[src/rtl/cr16_mem_pkg.sv]
// Shared definitions for the CR16 store path: FSM encoding, byte lane selectors and lane width.
package cr16_mem_pkg;

   localparam int unsigned BYTE_W = 8;

   typedef enum logic [1:0] {
      IDLE  = 2'd0,
      RD    = 2'd1,
      MERGE = 2'd2,
      WR    = 2'd3
   } state_e;

   localparam logic LANE_LO = 1'b0;
   localparam logic LANE_HI = 1'b1;

endpackage

[src/rtl/byte_lane_merge.sv]
// Inserts a byte into one lane of a 16-bit word and flags when the source
// register value does not fit in a byte under the selected signedness.
module byte_lane_merge
   import cr16_mem_pkg::*;
(
   input  logic [15:0]       old_word,
   input  logic [BYTE_W-1:0] new_byte,
   input  logic              lane,
   input  logic              signed_mode,
   input  logic [15:0]       full_data,
   output logic [15:0]       merged,
   output logic              ovf
);

   always_comb begin
      merged = old_word;
      if (lane == LANE_HI) begin
         merged[15:8] = new_byte;
      end else begin
         merged[7:0]  = new_byte;
      end
   end

   // Signed fits when the upper byte replicates bit 7; unsigned fits when it is zero.
   always_comb begin
      if (signed_mode) begin
         ovf = (full_data[15:8] != {BYTE_W{full_data[7]}});
      end else begin
         ovf = (full_data[15:8] != 8'h00);
      end
   end

endmodule

[src/rtl/byte_store_unit.sv]
// Store unit for the CR16 datapath: word stores write directly, byte stores
// read-modify-write the addressed lane of a 16-bit word memory.
module byte_store_unit
   import cr16_mem_pkg::*;
#(
   parameter int unsigned ADDR_W = 16,
   parameter int unsigned DATA_W = 16
) (
   input  logic              clk,
   input  logic              rst_n,
   input  logic              st_valid,
   output logic              st_ready,
   input  logic [ADDR_W-1:0] st_addr,
   input  logic [DATA_W-1:0] st_data,
   input  logic              st_byte,
   input  logic              st_signed,
   output logic [ADDR_W-2:0] mem_addr,
   output logic              mem_we,
   output logic [DATA_W-1:0] mem_wdata,
   input  logic [DATA_W-1:0] mem_rdata,
   output logic              done,
   output logic              ovf,
   output logic              misalign
);

   state_e              state_q, state_d;
   logic                st_ready_q;
   logic                mem_we_q;
   logic                done_q;
   logic                ovf_q;
   logic                misalign_q;
   logic [ADDR_W-2:0]   mem_addr_q;
   logic [DATA_W-1:0]   mem_wdata_q;
   logic [DATA_W-1:0]   data_q;
   logic                signed_q;
   logic                lane_q;
   logic                accept;
   logic [DATA_W-1:0]   merged;
   logic                merge_ovf;

   assign accept = st_valid && st_ready_q;

   byte_lane_merge u_merge (
      .old_word    (mem_rdata),
      .new_byte    (data_q[BYTE_W-1:0]),
      .lane        (lane_q),
      .signed_mode (signed_q),
      .full_data   (data_q),
      .merged      (merged),
      .ovf         (merge_ovf)
   );

   always_comb begin
      state_d = state_q;
      case (state_q)
         IDLE:    if (accept) state_d = st_byte ? RD : WR;
         RD:      state_d = MERGE;
         MERGE:   state_d = WR;
         WR:      state_d = IDLE;
         default: state_d = IDLE;
      endcase
   end

   // Handshake and write strobes are registered from the next state so they align with it.
   always_ff @(posedge clk) begin
      if (!rst_n) begin
         state_q     <= IDLE;
         st_ready_q  <= 1'b1;
         mem_we_q    <= 1'b0;
         done_q      <= 1'b0;
         ovf_q       <= 1'b0;
         misalign_q  <= 1'b0;
         mem_addr_q  <= '0;
         mem_wdata_q <= '0;
         data_q      <= '0;
         signed_q    <= 1'b0;
         lane_q      <= LANE_LO;
      end else begin
         state_q    <= state_d;
         st_ready_q <= (state_d == IDLE);
         mem_we_q   <= (state_d == WR);
         done_q     <= (state_d == WR);
         if (accept) begin
            mem_addr_q <= st_addr[ADDR_W-1:1];
            data_q     <= st_data;
            signed_q   <= st_signed;
            lane_q     <= st_addr[0];
            ovf_q      <= 1'b0;
            misalign_q <= !st_byte && st_addr[0];
            if (!st_byte) begin
               mem_wdata_q <= st_data;
            end
         end
         if (state_q == MERGE) begin
            mem_wdata_q <= merged;
            ovf_q       <= merge_ovf;
         end
      end
   end

   assign st_ready  = st_ready_q;
   assign mem_we    = mem_we_q;
   assign done      = done_q;
   assign ovf       = ovf_q;
   assign misalign  = misalign_q;
   assign mem_addr  = mem_addr_q;
   assign mem_wdata = mem_wdata_q;

endmodule

[config.mk]
export PLATFORM = ihp-sg13g2
export DESIGN_NAME = byte_store_unit
export DESIGN_NICKNAME = d
export VERILOG_FILES = /design/src/rtl/cr16_mem_pkg.sv /design/src/rtl/byte_lane_merge.sv /design/src/rtl/byte_store_unit.sv
export SDC_FILE = /design/constraint.sdc
export NUM_CORES = 1
export LEC_CHECK = 0
export ABC_CLOCK_PERIOD_IN_PS = 1460
export BUFFER_PORTS_ARGS = -buffer_cell sg13g2_buf_2
export CORE_UTILIZATION = 43
export CTS_CLUSTER_SIZE = 5
export DETAILED_ROUTE_END_ITERATION = 6
export PLACE_DENSITY = 0.79
export SKIP_CTS_REPAIR_TIMING = 1
export SYNTH_ARGS = -nofsm -noshare
export SYNTH_HDL_FRONTEND = slang
export SYNTH_HIERARCHICAL = 1
export SYNTH_SLANG_ARGS = --single-unit
[constraint.sdc]
create_clock -name clk -period 1.46 [get_ports clk]
set_input_delay 0.146 -clock clk [delete_from_list [all_inputs] [get_ports clk]]
set_output_delay 0.146 -clock clk [all_outputs]
set_load 0.03 [all_outputs]
[ihp-sg13g2_excerpts/config.mk]
# From ihp-sg13g2/config.mk (excerpt)
# The design's config.mk overrides what is set with ?=.
export DONT_USE_CELLS += \
sg13g2_lgcp_1 \
sg13g2_sighold \
sg13g2_slgcp_1 \
sg13g2_dfrbp_2
export IO_PLACER_V ?= Metal2
export IO_PLACER_H ?= Metal3
export MIN_ROUTING_LAYER    ?= Metal2
export MAX_ROUTING_LAYER    ?= Metal5
[ihp-sg13g2_excerpts/tech.lef]
# From ihp-sg13g2/lef/sg13g2_tech.lef (excerpt)
LAYER Metal1
  TYPE ROUTING ;
  DIRECTION HORIZONTAL ;
  PITCH 0.42 ;
  WIDTH 0.16 ;
END Metal1
LAYER Metal2
  TYPE ROUTING ;
  DIRECTION VERTICAL ;
  PITCH 0.48 ;
  WIDTH 0.20 ;
END Metal2
LAYER Metal3
  TYPE ROUTING ;
  DIRECTION HORIZONTAL ;
  PITCH 0.42 ;
  WIDTH 0.20 ;
END Metal3
LAYER Metal4
  TYPE ROUTING ;
  DIRECTION VERTICAL ;
  PITCH 0.48 ;
  WIDTH 0.20 ;
END Metal4
LAYER Metal5
  TYPE ROUTING ;
  DIRECTION HORIZONTAL ;
  PITCH 0.42 ;
  WIDTH 0.20 ;
END Metal5
# From ihp-sg13g2/lef/sg13g2_stdcell.lef (excerpt)
SITE CoreSite
  CLASS CORE ;
  SIZE 0.48 BY 3.78 ;
END CoreSite
[ihp-sg13g2_excerpts/setRC.tcl]
# From ihp-sg13g2/setRC.tcl (excerpt)
# kohm/um and pF/um, for estimates until the routed wires are extracted.
set_layer_rc -layer Metal2 -resistance 2.53519E-03 -capacitance 1.69121E-04
set_layer_rc -layer Metal3 -resistance 1.54329E-03 -capacitance 1.82832E-04
set_layer_rc -layer Metal4 -resistance 6.31424E-04 -capacitance 1.66454E-04
set_layer_rc -layer Metal5 -resistance 6.84051E-04 -capacitance 8.57431E-05
set_wire_rc -signal -resistance 2.07259E-03 -capacitance 1.73072E-04
set_wire_rc -clock -resistance 2.48603E-03 -capacitance 1.44812E-04
[ihp-sg13g2_excerpts/cells.lib]
/* An excerpt, not the whole library; the values are those that the flow read. It holds, for a
   selection of cell families, the type with the most instances after synthesis of the first run. It
   also covers part of the worst setup path after synthesis of the first run. Some of that path's
   arcs have their delay table, with only the index points near the path's slews and loads. Further
   tables are examples, with their first few index points only. Everything else is left out. */
/* ihp-sg13g2/lib/sg13g2_stdcell_typ_1p20V_25C.lib */
library (sg13g2_stdcell_typ_1p20V_25C) {
  delay_model : table_lookup;
  capacitive_load_unit (1,pf);
  leakage_power_unit : "1pW";
  time_unit : "1ns";
  voltage_unit : "1V";
  nom_temperature : 25;
  nom_voltage : 1.2;
  operating_conditions (sg13g2_stdcell_typ_1p20V_25C) {
    process : 1;
    temperature : 25;
    voltage : 1.2;
  }
  power_lut_template (POWER_7x7ds1) {
    variable_1 : input_transition_time;
    variable_2 : total_output_net_capacitance;
  }
  lu_table_template (TIMING_DELAY_7x7ds1) {
    variable_1 : input_net_transition;
    variable_2 : total_output_net_capacitance;
  }
  power_lut_template (passive_POWER_7x1ds1) {
    variable_1 : input_transition_time;
  }
  cell (sg13g2_a21oi_1) {
    area : 9.072;
    cell_leakage_power : 114.477;
    pin (Y) {
      direction : "output";
      function : "!((A1*A2)+B1)";
      max_capacitance : 0.3;
      timing () {
        related_pin : "A2";
        timing_sense : negative_unate;
        timing_type : combinational;
        cell_rise (TIMING_DELAY_7x7ds1) {
          index_1 ("0.0186, 0.0966");
          index_2 ("0.001, 0.0234");
          values ( \
            "0.0549455, 0.186451", \
            "0.0831245, 0.219637" \
          );
        }
      }
    }
    pin (A1) {
      direction : "input";
      capacitance : 0.00301392;
    }
    pin (A2) {
      direction : "input";
      capacitance : 0.00304949;
    }
    pin (B1) {
      direction : "input";
      capacitance : 0.00287829;
    }
  }
  cell (sg13g2_and2_1) {
    area : 9.072;
    pin (X) {
      direction : "output";
      function : "(A*B)";
      max_capacitance : 0.3;
      timing () {
        related_pin : "B";
        timing_sense : positive_unate;
        timing_type : combinational;
        cell_rise (TIMING_DELAY_7x7ds1) {
          index_1 ("0.0966, 0.174, 0.3294");
          index_2 ("0.001, 0.0234");
          values ( \
            "0.101782, 0.171414", \
            "0.12286, 0.19369", \
            "0.153264, 0.226618" \
          );
        }
      }
    }
    pin (A) {
      direction : "input";
      capacitance : 0.00254256;
    }
    pin (B) {
      direction : "input";
      capacitance : 0.00253612;
    }
  }
  cell (sg13g2_buf_2) {
    area : 9.072;
    pin (X) {
      direction : "output";
      function : "A";
      max_capacitance : 0.6;
      timing () {
        related_pin : "A";
        timing_sense : positive_unate;
        timing_type : combinational;
        cell_rise (TIMING_DELAY_7x7ds1) {
          index_1 ("0.0186, 0.0966, 0.174");
          index_2 ("0.001, 0.0468");
          values ( \
            "0.0560683, 0.126202", \
            "0.0935084, 0.164723", \
            "0.117733, 0.190429" \
          );
        }
      }
    }
    pin (A) {
      direction : "input";
      capacitance : 0.00261926;
    }
  }
  cell (sg13g2_dfrbpq_1) {
    area : 48.9888;
    cell_leakage_power : 510.516;
    pin (Q) {
      direction : "output";
      function : "IQ";
      max_capacitance : 0.3;
      timing () {
        related_pin : "CLK";
        timing_sense : non_unate;
        timing_type : rising_edge;
        cell_rise (TIMING_DELAY_7x7ds1) {
          index_1 ("0.0186, 0.0966");
          index_2 ("0.0234, 0.039");
          values ( \
            "0.221556, 0.264872", \
            "0.259702, 0.303134" \
          );
        }
      }
    }
    pin (CLK) {
      direction : "input";
      capacitance : 0.00276968;
      internal_power () {
        rise_power (passive_POWER_7x1ds1) {
          index_1 ("0.0186, 0.0966, 0.174");
          values ( \
            "0.0110468, 0.0106605, 0.0106869" \
          );
        }
      }
    }
    pin (D) {
      direction : "input";
      capacitance : 0.00141962;
    }
    pin (RESET_B) {
      direction : "input";
      capacitance : 0.00508666;
    }
    ff (IQ,IQN) {
      clear : "RESET_B'";
      clocked_on : "CLK";
      next_state : "D";
    }
  }
  cell (sg13g2_nand2_1) {
    area : 7.2576;
    cell_leakage_power : 81.2456;
    pin (Y) {
      direction : "output";
      function : "!(A*B)";
      max_capacitance : 0.3;
      internal_power () {
        related_pin : "B";
        rise_power (POWER_7x7ds1) {
          index_1 ("0.0186, 0.0966");
          index_2 ("0.001, 0.0234, 0.039");
          values ( \
            "0.00191815, 0.00206323, 0.00203896", \
            "0.00176814, 0.00192937, 0.00193448" \
          );
        }
      }
    }
    pin (A) {
      direction : "input";
      capacitance : 0.00288593;
    }
    pin (B) {
      direction : "input";
      capacitance : 0.00297812;
    }
  }
  cell (sg13g2_nand3b_1) {
    area : 12.7008;
    pin (Y) {
      direction : "output";
      function : "!(!A_N*B*C)";
      max_capacitance : 0.3;
      timing () {
        related_pin : "B";
        timing_sense : negative_unate;
        timing_type : combinational;
        cell_fall (TIMING_DELAY_7x7ds1) {
          index_1 ("0.0186, 0.0966");
          index_2 ("0.001, 0.0234");
          values ( \
            "0.0562315, 0.19242", \
            "0.0810279, 0.225939" \
          );
        }
      }
    }
    pin (A_N) {
      direction : "input";
      capacitance : 0.00222256;
    }
    pin (B) {
      direction : "input";
      capacitance : 0.00297309;
    }
    pin (C) {
      direction : "input";
      capacitance : 0.00298984;
    }
  }
}
Word level (Yosys, flattened, before mapping)
Index checks and enable logic that the tools add are counted.
{"block": "word_totals", "mem_bits_ro": 0, "ff_bits": 55, "input_bits": 53, "latch_bits": 0, "n_memories": 0, "mem_bits_rw": 0, "output_inout_bits": 36}
{"block": "classes", "n_lt_le_gt_ge": 0, "eq_ne": 6, "shifts": 0, "div": 0, "n_addsub": 0, "n_bitwise": 0, "n_mux": 11, "reduce_logical": 8, "n_mul": 0}
{"operator": "$mux W16", "n": 3}
{"operator": "$mux W8", "n": 2}
{"operator": "$ne A8 B8 Y1", "n": 1}
{"operator": "$pmux W2 S4", "n": 1}
{"operator": "$reduce_bool A8 Y1", "n": 1}
{"operator": "$eq A2 B2 Y1 const B", "n": 3}
{"operator": "$logic_not A2 Y1", "n": 2}
{"operator": "$mux W2", "n": 2}
{"operator": "$mux W1", "n": 3}
{"operator": "$eq A2 B1 Y1 const B", "n": 1}
{"operator": "$logic_and A1 B1 Y1", "n": 2}
{"operator": "$ne A2 B1 Y1 const B", "n": 1}
{"operator": "$reduce_and A2 Y1", "n": 1}
{"operator": "$reduce_bool A2 Y1", "n": 1}
{"operator": "$logic_not A1 Y1", "n": 1}

Logic depth before layout (Yosys ltp)
Gate-level depths: netlist of the first run.
{"block": "logic_depth", "depth_word": 4, "depth_mapped": 6, "depth_no_buf": 5}

Cells and area by module
Netlist of the first run, hierarchy kept.
{"mod": "byte_store_unit", "area_per_inst_um2": 4530.0, "cells_each": 262, "instances": 1, "seq_area_each_um2": 2694.4}
{"mod": "byte_lane_merge", "area_per_inst_um2": 491.7, "cells_each": 26, "instances": 1, "seq_area_each_um2": 0.0}

Worst setup path after synthesis of the first run
No wires, ideal clock.
{"block": "synth_timing", "path_kind": "flip-flop to flip-flop", "start": "register st_ready_q (netlist: st_ready)", "end": "register misalign_q (netlist: misalign)", "arrival_ns": 0.730, "path_stages_with_launch": 6, "setup_slack_ns": 0.603, "t_required_ns": 1.334, "cell_sequence": "dfrbpq_1 -> and2_1 -> buf_2 -> buf_2 -> nand3b_1 -> a21oi_1"}
{"block": "synth_via", "elab_chain_len": 1}
{"item": "from (decl)", "line_no": "byte_store_unit.sv:27", "rtl": "logic st_ready_q;"}
{"item": "from (signal assigned)", "line_no": "byte_store_unit.sv:80", "rtl": "st_ready_q <= (state_d == IDLE);"}
{"item": "$logic_and A1 B1 Y1", "line_no": "byte_store_unit.sv:41", "rtl": "assign accept = st_valid && st_ready_q;"}
{"item": "to (signal assigned)", "line_no": "byte_store_unit.sv:89", "rtl": "misalign_q <= !st_byte && st_addr[0];"}
{"item": "to (decl)", "line_no": "byte_store_unit.sv:31", "rtl": "logic misalign_q;"}
Every way passes these cells.
A chain may end at the register's enable or synchronous reset.

Final worst setup path of the first run
{"block": "layout_timing", "start": "register st_ready_q (netlist: st_ready)", "end": "register mem_wdata_q[3] (netlist: mem_wdata[3])"}
{"block": "layout_via", "elab_chain_len": 3}
{"item": "$logic_and A1 B1 Y1", "line_no": "byte_store_unit.sv:41"}
{"item": "$reduce_bool A2 Y1 (no source line)"}
{"item": "$reduce_and A2 Y1 (no source line)"}
{"item": "to (signal assigned)", "line_no": "byte_store_unit.sv:91", "rtl": "mem_wdata_q <= st_data;"}
{"item": "to (signal assigned)", "line_no": "byte_store_unit.sv:95", "rtl": "mem_wdata_q <= merged;"}
{"item": "to (decl)", "line_no": "byte_store_unit.sv:33", "rtl": "logic [DATA_W-1:0] mem_wdata_q;"}
Every way passes these cells.

Use of the excerpt's cells after synthesis of the first run
{"cell": "nand2_1", "n": 69, "area_um2": 500.8}
{"cell": "dfrbpq_1", "n": 55, "area_um2": 2694.4}
{"cell": "a21oi_1", "n": 54, "area_um2": 489.9}
{"cell": "buf_2", "n": 14, "area_um2": 127.0}
{"cell": "nand3b_1", "n": 3, "area_um2": 38.1}
{"cell": "and2_1", "n": 1, "area_um2": 9.1}
{"cell": "other types (19)", "n": 92, "area_um2": 1162.4}
{"cell": "all cells", "n": 288, "area_um2": 5021.7}

Slew, load and delay along the worst setup path after synthesis of the first run
No wires, ideal clock.
{"block": "synth_launch", "path_kind": "flip-flop to flip-flop", "launch_clock_arrival_ns": 0.0000}
{"cell": "dfrbpq_1", "arc": "CLK to Q", "edge_in_out": "rise to rise", "input_slew_ns": 0.0000, "fanout": 4, "load_cap_pF": 0.0388, "cell_delay_ns": 0.2551}
{"cell": "and2_1", "arc": "B to X", "edge_in_out": "rise to rise", "input_slew_ns": 0.1646, "fanout": 1, "load_cap_pF": 0.0027, "cell_delay_ns": 0.1256}
{"cell": "buf_2", "arc": "A to X", "edge_in_out": "rise to rise", "input_slew_ns": 0.0288, "fanout": 5, "load_cap_pF": 0.0133, "cell_delay_ns": 0.0798}
{"cell": "buf_2", "arc": "A to X", "edge_in_out": "rise to rise", "input_slew_ns": 0.0392, "fanout": 10, "load_cap_pF": 0.0308, "cell_delay_ns": 0.1119}
{"cell": "nand3b_1", "arc": "B to Y", "edge_in_out": "rise to fall", "input_slew_ns": 0.0734, "fanout": 1, "load_cap_pF": 0.0030, "cell_delay_ns": 0.0864}
{"cell": "a21oi_1", "arc": "A2 to Y", "edge_in_out": "fall to rise", "input_slew_ns": 0.0580, "fanout": 1, "load_cap_pF": 0.0014, "cell_delay_ns": 0.0716}
{"block": "synth_path_end", "arrival_ns": 0.7304, "t_required_ns": 1.3339, "setup_slack_ns": 0.6035}

==> results of run 1 <==
## cells in the final DEF (no fill, tap or decap), types with 2 or more instances in the layout
cell type / n
a21oi_1: 54
mux2_1: 10
nor4_2: 2
nand4_1: 2
buf_1: 32
nand3b_1: 3
dfrbpq_1: 55
mux2_2: 6
a22oi_1: 16
nor2b_1: 17
inv_1: 2
tiehi: 55
buf_2: 90
buf_4: 9
nand2_1: 69
nand3_1: 2
a21o_1: 2
nand2b_1: 2
o21ai_1: 16
## routing by layer
metal	vias up	GRT usage, %
Metal1	1295	-
Metal2	1022	19.3
Metal3	48	10.6
Metal4	0	0.0912
Metal5	-	0
## cell usage after synthesis
master / instances / area share [%]
a21o_1: 2 / 0.51
a21oi_1: 54 / 9.8
a22oi_1: 16 / 3.5
and2_1: 1 / 0.18
buf_1: 7 / 1.0
buf_16: 3 / 2.7
buf_2: 14 / 2.5
buf_4: 1 / 0.29
buf_8: 1 / 0.47
dfrbpq_1: 55 / 54
inv_1: 1 / 0.11
inv_2: 1 / 0.14
mux2_1: 10 / 3.6
mux2_2: 6 / 2.4
nand2_1: 69 / 10
nand2b_1: 2 / 0.36
nand3_1: 2 / 0.36
nand3b_1: 3 / 0.76
nand4_1: 2 / 0.43
nor2_1: 1 / 0.14
nor2b_1: 17 / 3.1
nor3_1: 1 / 0.18
nor4_2: 2 / 0.87
o21ai_1: 16 / 2.9
tiehi: 1 / 0.14
## power by group
group / switching (uW) / internal [uW]
clock network: 323 / 230
registers: 58.9 / 2200
logic: 318 / 216
## critical path: cells and delay by family, from the launching register on
kind | cells | cell delay (ns)
simple gates | 1 | 0.18
compound gates | 2 | 0.19
buf+inv | 2 | 0.38
flops | 1 | 0.21
## how the worst max path moves through the flow
| stage | slack (ns) | start | endpoint | depth (start not counted) |
|---|---|---|---|---|
| after floorplan | 0.60 | st_ready | misalign | 5 |
| after global placement | 0.44 | st_valid | mem_wdata[3] | 6 |
| after detailed placement | 0.39 | st_valid | mem_wdata[3] | 6 |
| after CTS | 0.37 | st_ready | mem_wdata[3] | 5 |
| after global routing | 0.29 | st_ready | mem_wdata[2] | 5 |
| final | 0.37 | st_ready | mem_wdata[3] | 5 |
## state kept, by name (all words and copies together) (netlist names)
signal / flops
data_q: 16
done: 1
lane_q: 1
mem_addr: 15
mem_wdata: 16
misalign: 1
ovf: 1
signed_q: 1
st_ready: 1
state_q: 2
## stage by stage
step	hold WS [ns]	instance area [um2]	instances	worst slack, ns	utilization [%]
global placement	0.285	6110	438	0.442	53.7
detailed placement	0.290	6110	438	0.394	53.7
floorplan	0.249	5410	342	0.603	-
global route	0.0548	6250	448	0.287	54.9
finish	0.0804	6250	448	0.372	54.9
CTS	0.0641	6250	448	0.371	54.9
## layout make-up
cell class,instances,area [um2],area share (%)
flip-flops and latches,55,2690,43.1
multi-input cells,204,1960,31.3
repair buffers,122,1050,16.8
tie cells,55,399,6.39
clock buffers,9,131,2.09
inverters,2,12.7,0.203
clock inverters,1,5.44,0.0871
## logic make-up (layout without fill, tap and decap cells)
group	after synthesis	count (layout)	share of synthesized area, %
flip-flops	55	55	53.7
other	1	55	0.145
AND/OR/NAND/NOR	100	100	16.3
buffers and inverters	28	134	7.26
AO/OA/AOI/OAI	88	88	16.6
multiplexers	16	16	6.00
==> flow_summary.toml, run 1 <==
[outcome]
status = "finished, final reports clean"

[routing]
wire_per_inst_um = 24.2
via_per_inst = 5.28
drtIter0Drc = 87
drt-pass1-iter-count = 4
wl_metal3_mm = 4.41
drc = 0
via_count = 2365
antenna_left = 0
top_layer_used = "Metal4"
drt-metal2-wl_mm = 6.15
dr_wl_metal4_um = 265
totalWireLength_mm = 10.8

[floorplanning]
fp.dieW_um = 143
row_count = 28
top_level_ports = 89
die-area_um2 = 20500
taps = 0
start_util_pct = 44.1
die_y_um = 143
core-area_um2 = 11400

[setup_path]
critPathLaunchType = "register"
ff2ff_path_depth = 5
r2r-start = "st_ready"
cp_max_fo = 8
path_class = "register to register"
cp.required_ns = 1.57
crit_path_frequent_cell = "buf_1"
crit_path_max_incr_delay_ns = 0.21
worst_setup_path_end_kind = "register"
timing.rr.end = "mem_wdata[3]"
critical_path_arrival_ns = 1.20
crit_slowest_cell = "dfrbpq_1"
cp_cell_sequence = "and2_1, buf_1, buf_1, a22oi_1, a21oi_1"
ff2ff_setup_slack_ns = 0.37

[worst_hold_path]
holdPathStages = 3
hold_start = "st_addr[9]"
min_to = "mem_addr[8]"
hold_class = "primary input to register"

[finish]
syn2layout_area_growth_pct = 24.4
layout-drive-gt1-share_pct = 24.1
final_nets = 502
final.fill_count = 652
antenna_cells = 0

[pwr]
power.total_uw = 3350
vdd_drop_max_mv = 6.85
leakage_uw = 0.349
cellPowerDensity_nw_per_um2 = 536

[cts]
clock-root-buffer = "buf_4"
cts_max_path_buffers = 2
cts_sinks = 55
cts_buffers = 9
h-tree-depth = 3
clk_pin_slew_ns = 0.05
clock_latency_ns = 0.24
cts_tree = "done"

[yosys]
syn_inst = 288
netlist_area_um2 = 5020
synth_seq_cells = 55
ys_warn_count = 4
seq_area_frac_synth_pct = 53.7
synth.avg_cell_area_um2 = 17.4
yosysUniqueCellTypes = 25

[global_routing]
antenna_found_initial = 0
grt_max_degree = 9
grt.overflow.total = 0
grt_first_pass_wirelength_mm = 16.1
grt_pass1_vias = 2399
gr-usage-all-layers_pct = 7.23

[sta]
maxSlewViolCount = 0
slew_headroom_pct = 90.1
final_hold_viol_count = 0
fin_crit_sh_pct = 74.5
fin_worst_skew_ns = 0.00654
rsz0062_at_grt = "no"
fin_setup_tns_ns = 0
setup_viol = 0
fmax_mhz = 919
period_needed_ns = 1.09
drv_fanout = 0
tightestPinTransition_ns = 0.248

[place]
dp.final_hpwl_mm = 8.99
io_buffer_count = 88
place.gp.congestion = 0.507

[flow_run]
cap_violations = 0
Note: power is estimated with default switching activity, not from simulation.
==> run 2, diff against run 1 <==
- ABC_CLOCK_PERIOD_IN_PS: 1460 -> 1000
- PLACE_DENSITY: 0.79 -> 0.81
- clock period: 1.46 -> 1 ns (I/O delays scaled with it)
==> run 2 against run 1 <==
Compared with the run above: count of clock-buffer cells in the layout unchanged; total power up 47%; die area unchanged; hold slack worse by 0.054 ns; worst setup slack worse by 0.28 ns; clock power up 44%; register-to-register slack worse by 0.28 ns; first-iteration DRC count down 10%; clock skew down 0.0014 ns; core utilization up 0.94 points; non-clock buffer count up 2; flip-flop and latch count unchanged; critical endpoint is now mem_wdata[6]; largest cell class unchanged.
==> flow_summary.toml, run 2 (synthesis results as in run 1) <==
[pwr]
p_sw_share_pct = 20.6
leakage_uw = 0.341
comb_power_share_pct = 16.6
pwr-share-clk_pct = 16.2
vdd_drop_max_mv = 6.63
intPower_uw = 3890
sequentialPowerShare_pct = 67.2
switching_power_uw = 1010
cellPowerDensity_nw_per_um2 = 772

[global_routing]
grt.overflow.total = 0
gr-usage-all-layers_pct = 7.35
grt_busiest_layer = "Metal2"
grtUsagemetal2_pct = 20.3
antenna_found_initial = 0
grt_first_pass_wirelength_mm = 16.7
grtUsagemetal3_pct = 10.2
grt.metal4_usage_pct = 0.160
grt_pass1_vias = 2506
grt_max_degree = 9

[cts]
h-tree-depth = 3
clock-root-buffer = "buf_4"
clock_latency_ns = 0.24
cts_max_path_buffers = 2
cts_buffers = 9
cts_sinks = 55
cts_tree = "done"
clk_pin_slew_ns = 0.05

[setup_path]
critPathLaunchType = "register"
cp_cell_sequence = "and2_1, buf_2, buf_4, a22oi_1, a21oi_1"
worst_setup_path_end_kind = "register"
cp_max_fo = 8
ff2ff_path_depth = 5
timing.rr.end = "mem_wdata[6]"
crit_slowest_cell = "dfrbpq_1"
r2r-start = "st_ready"
critical_path_arrival_ns = 1.01
path_class = "register to register"
ff2ff_setup_slack_ns = 0.09
cp.required_ns = 1.11
crit_path_max_incr_delay_ns = 0.22

[routing]
via_count = 2378
antenna_left = 0
wire_per_inst_um = 23.6
drtIter0Drc = 78
drt-pass1-iter-count = 4
via_per_inst = 5.28
drc = 0
totalWireLength_mm = 10.6

[sta]
slew_headroom_pct = 93.0
rsz0062_at_grt = "no"
fin_ws_ns = 0.0918
fmax_mhz = 1100
maxSlewViolCount = 0
setup_viol = 0
fin_worst_skew_ns = 0.00513
drv_fanout = 0
fin_crit_sh_pct = 90.8
fin_setup_tns_ns = 0
final_hold_viol_count = 0
period_needed_ns = 0.908
tightestPinTransition_ns = 0.176

[floorplanning]
core-area_um2 = 11400
start_util_pct = 44.1
row_count = 28
taps = 0
fp.dieW_um = 143
die-area_um2 = 20500
die_y_um = 143
top_level_ports = 89

[worst_hold_path]
holdPathStages = 3
hold_start = "st_addr[14]"
hold_class = "primary input to register"
min_to = "mem_addr[13]"

[finish]
seqCellArea_um2 = 2690
final.fill_count = 659
multi_input_comb_area_um2 = 1960
syn2layout_area_growth_pct = 26.5
final_nets = 504
layout-drive-gt1-share_pct = 27.6
final_cell_mix = "buf_2, nand2_1, dfrbpq_1, tiehi, a21oi_1"
antenna_cells = 0
final_common_cell = "buf_2"

[place]
place_ws_ns = 0.0648
io_buffer_count = 88
dp.final_hpwl_mm = 8.82
place.gp.congestion = 0.504

[outcome]
status = "finished, final reports clean"

[flow_run]
cap_violations = 0
[run 2: power groups by stage]
stage / sequential [uW] / combinational (uW) / clock [uW]
6_report: 3300 / 812 / 795
3_3_place_gp: 3330 / 790 / 0
3_5_place_dp: 3340 / 807 / 0
4_1_cts: 3300 / 809 / 823
5_1_grt: 3310 / 892 / 908
2_1_floorplan: 3440 / 414 / 0
[run 2: cell type report]
cell class | instances | area share [%]
clock buffers | 9 | 2.06
clock inverters | 1 | 0.0857
inverters | 2 | 0.200
multi-input cells | 204 | 30.9
flip-flops and latches | 55 | 42.4
tie cells | 55 | 6.28
repair buffers | 124 | 18.1
[run 2: worst max-delay path by stage]
| stage | slack (ns) | endpoint | from | depth (start not counted) |
|---|---|---|---|---|
| finish | 0.09 | mem_wdata[6] | st_ready | 5 |
| global route | 0.004 | mem_addr[4] | st_ready | 5 |
| CTS | 0.04 | mem_addr[4] | st_ready | 5 |
| floorplan | 0.14 | misalign | st_ready | 5 |
| detailed placement | 0.06 | mem_addr[4] | st_ready | 5 |
| global placement | 0.12 | mem_wdata[6] | state_q[1] | 5 |
[run 2: metrics by stage]
stage                     utilization [%]  power (uW)  hold WS [ns]  std cells  cell area, um2
after floorplan                         -        3850         0.203        342            5410
after global placement               54.5        4120         0.268        440            6200
after detailed placement             54.5        4150         0.271        440            6200
after CTS                            55.7        4930        0.0106        450            6340
after global routing                 55.8        5110       0.00199        450            6350
final                                55.8        4910        0.0260        450            6350
[run 2: per-layer routing]
layer / routed length, um / vias up
Metal3: 4210 / 40
Metal2: 6120 / 1039
Metal5: 6 / -
Metal1: - / 1297
Metal4: 268 / 2
[run 2: critical path: cells and delay by family (launching register included)]
family	cells	cell delay, ns
AOI/OAI and AO/OA	2	0.16
and+or+nand+nor	1	0.13
DFF	1	0.22
buffers and inverters	2	0.27
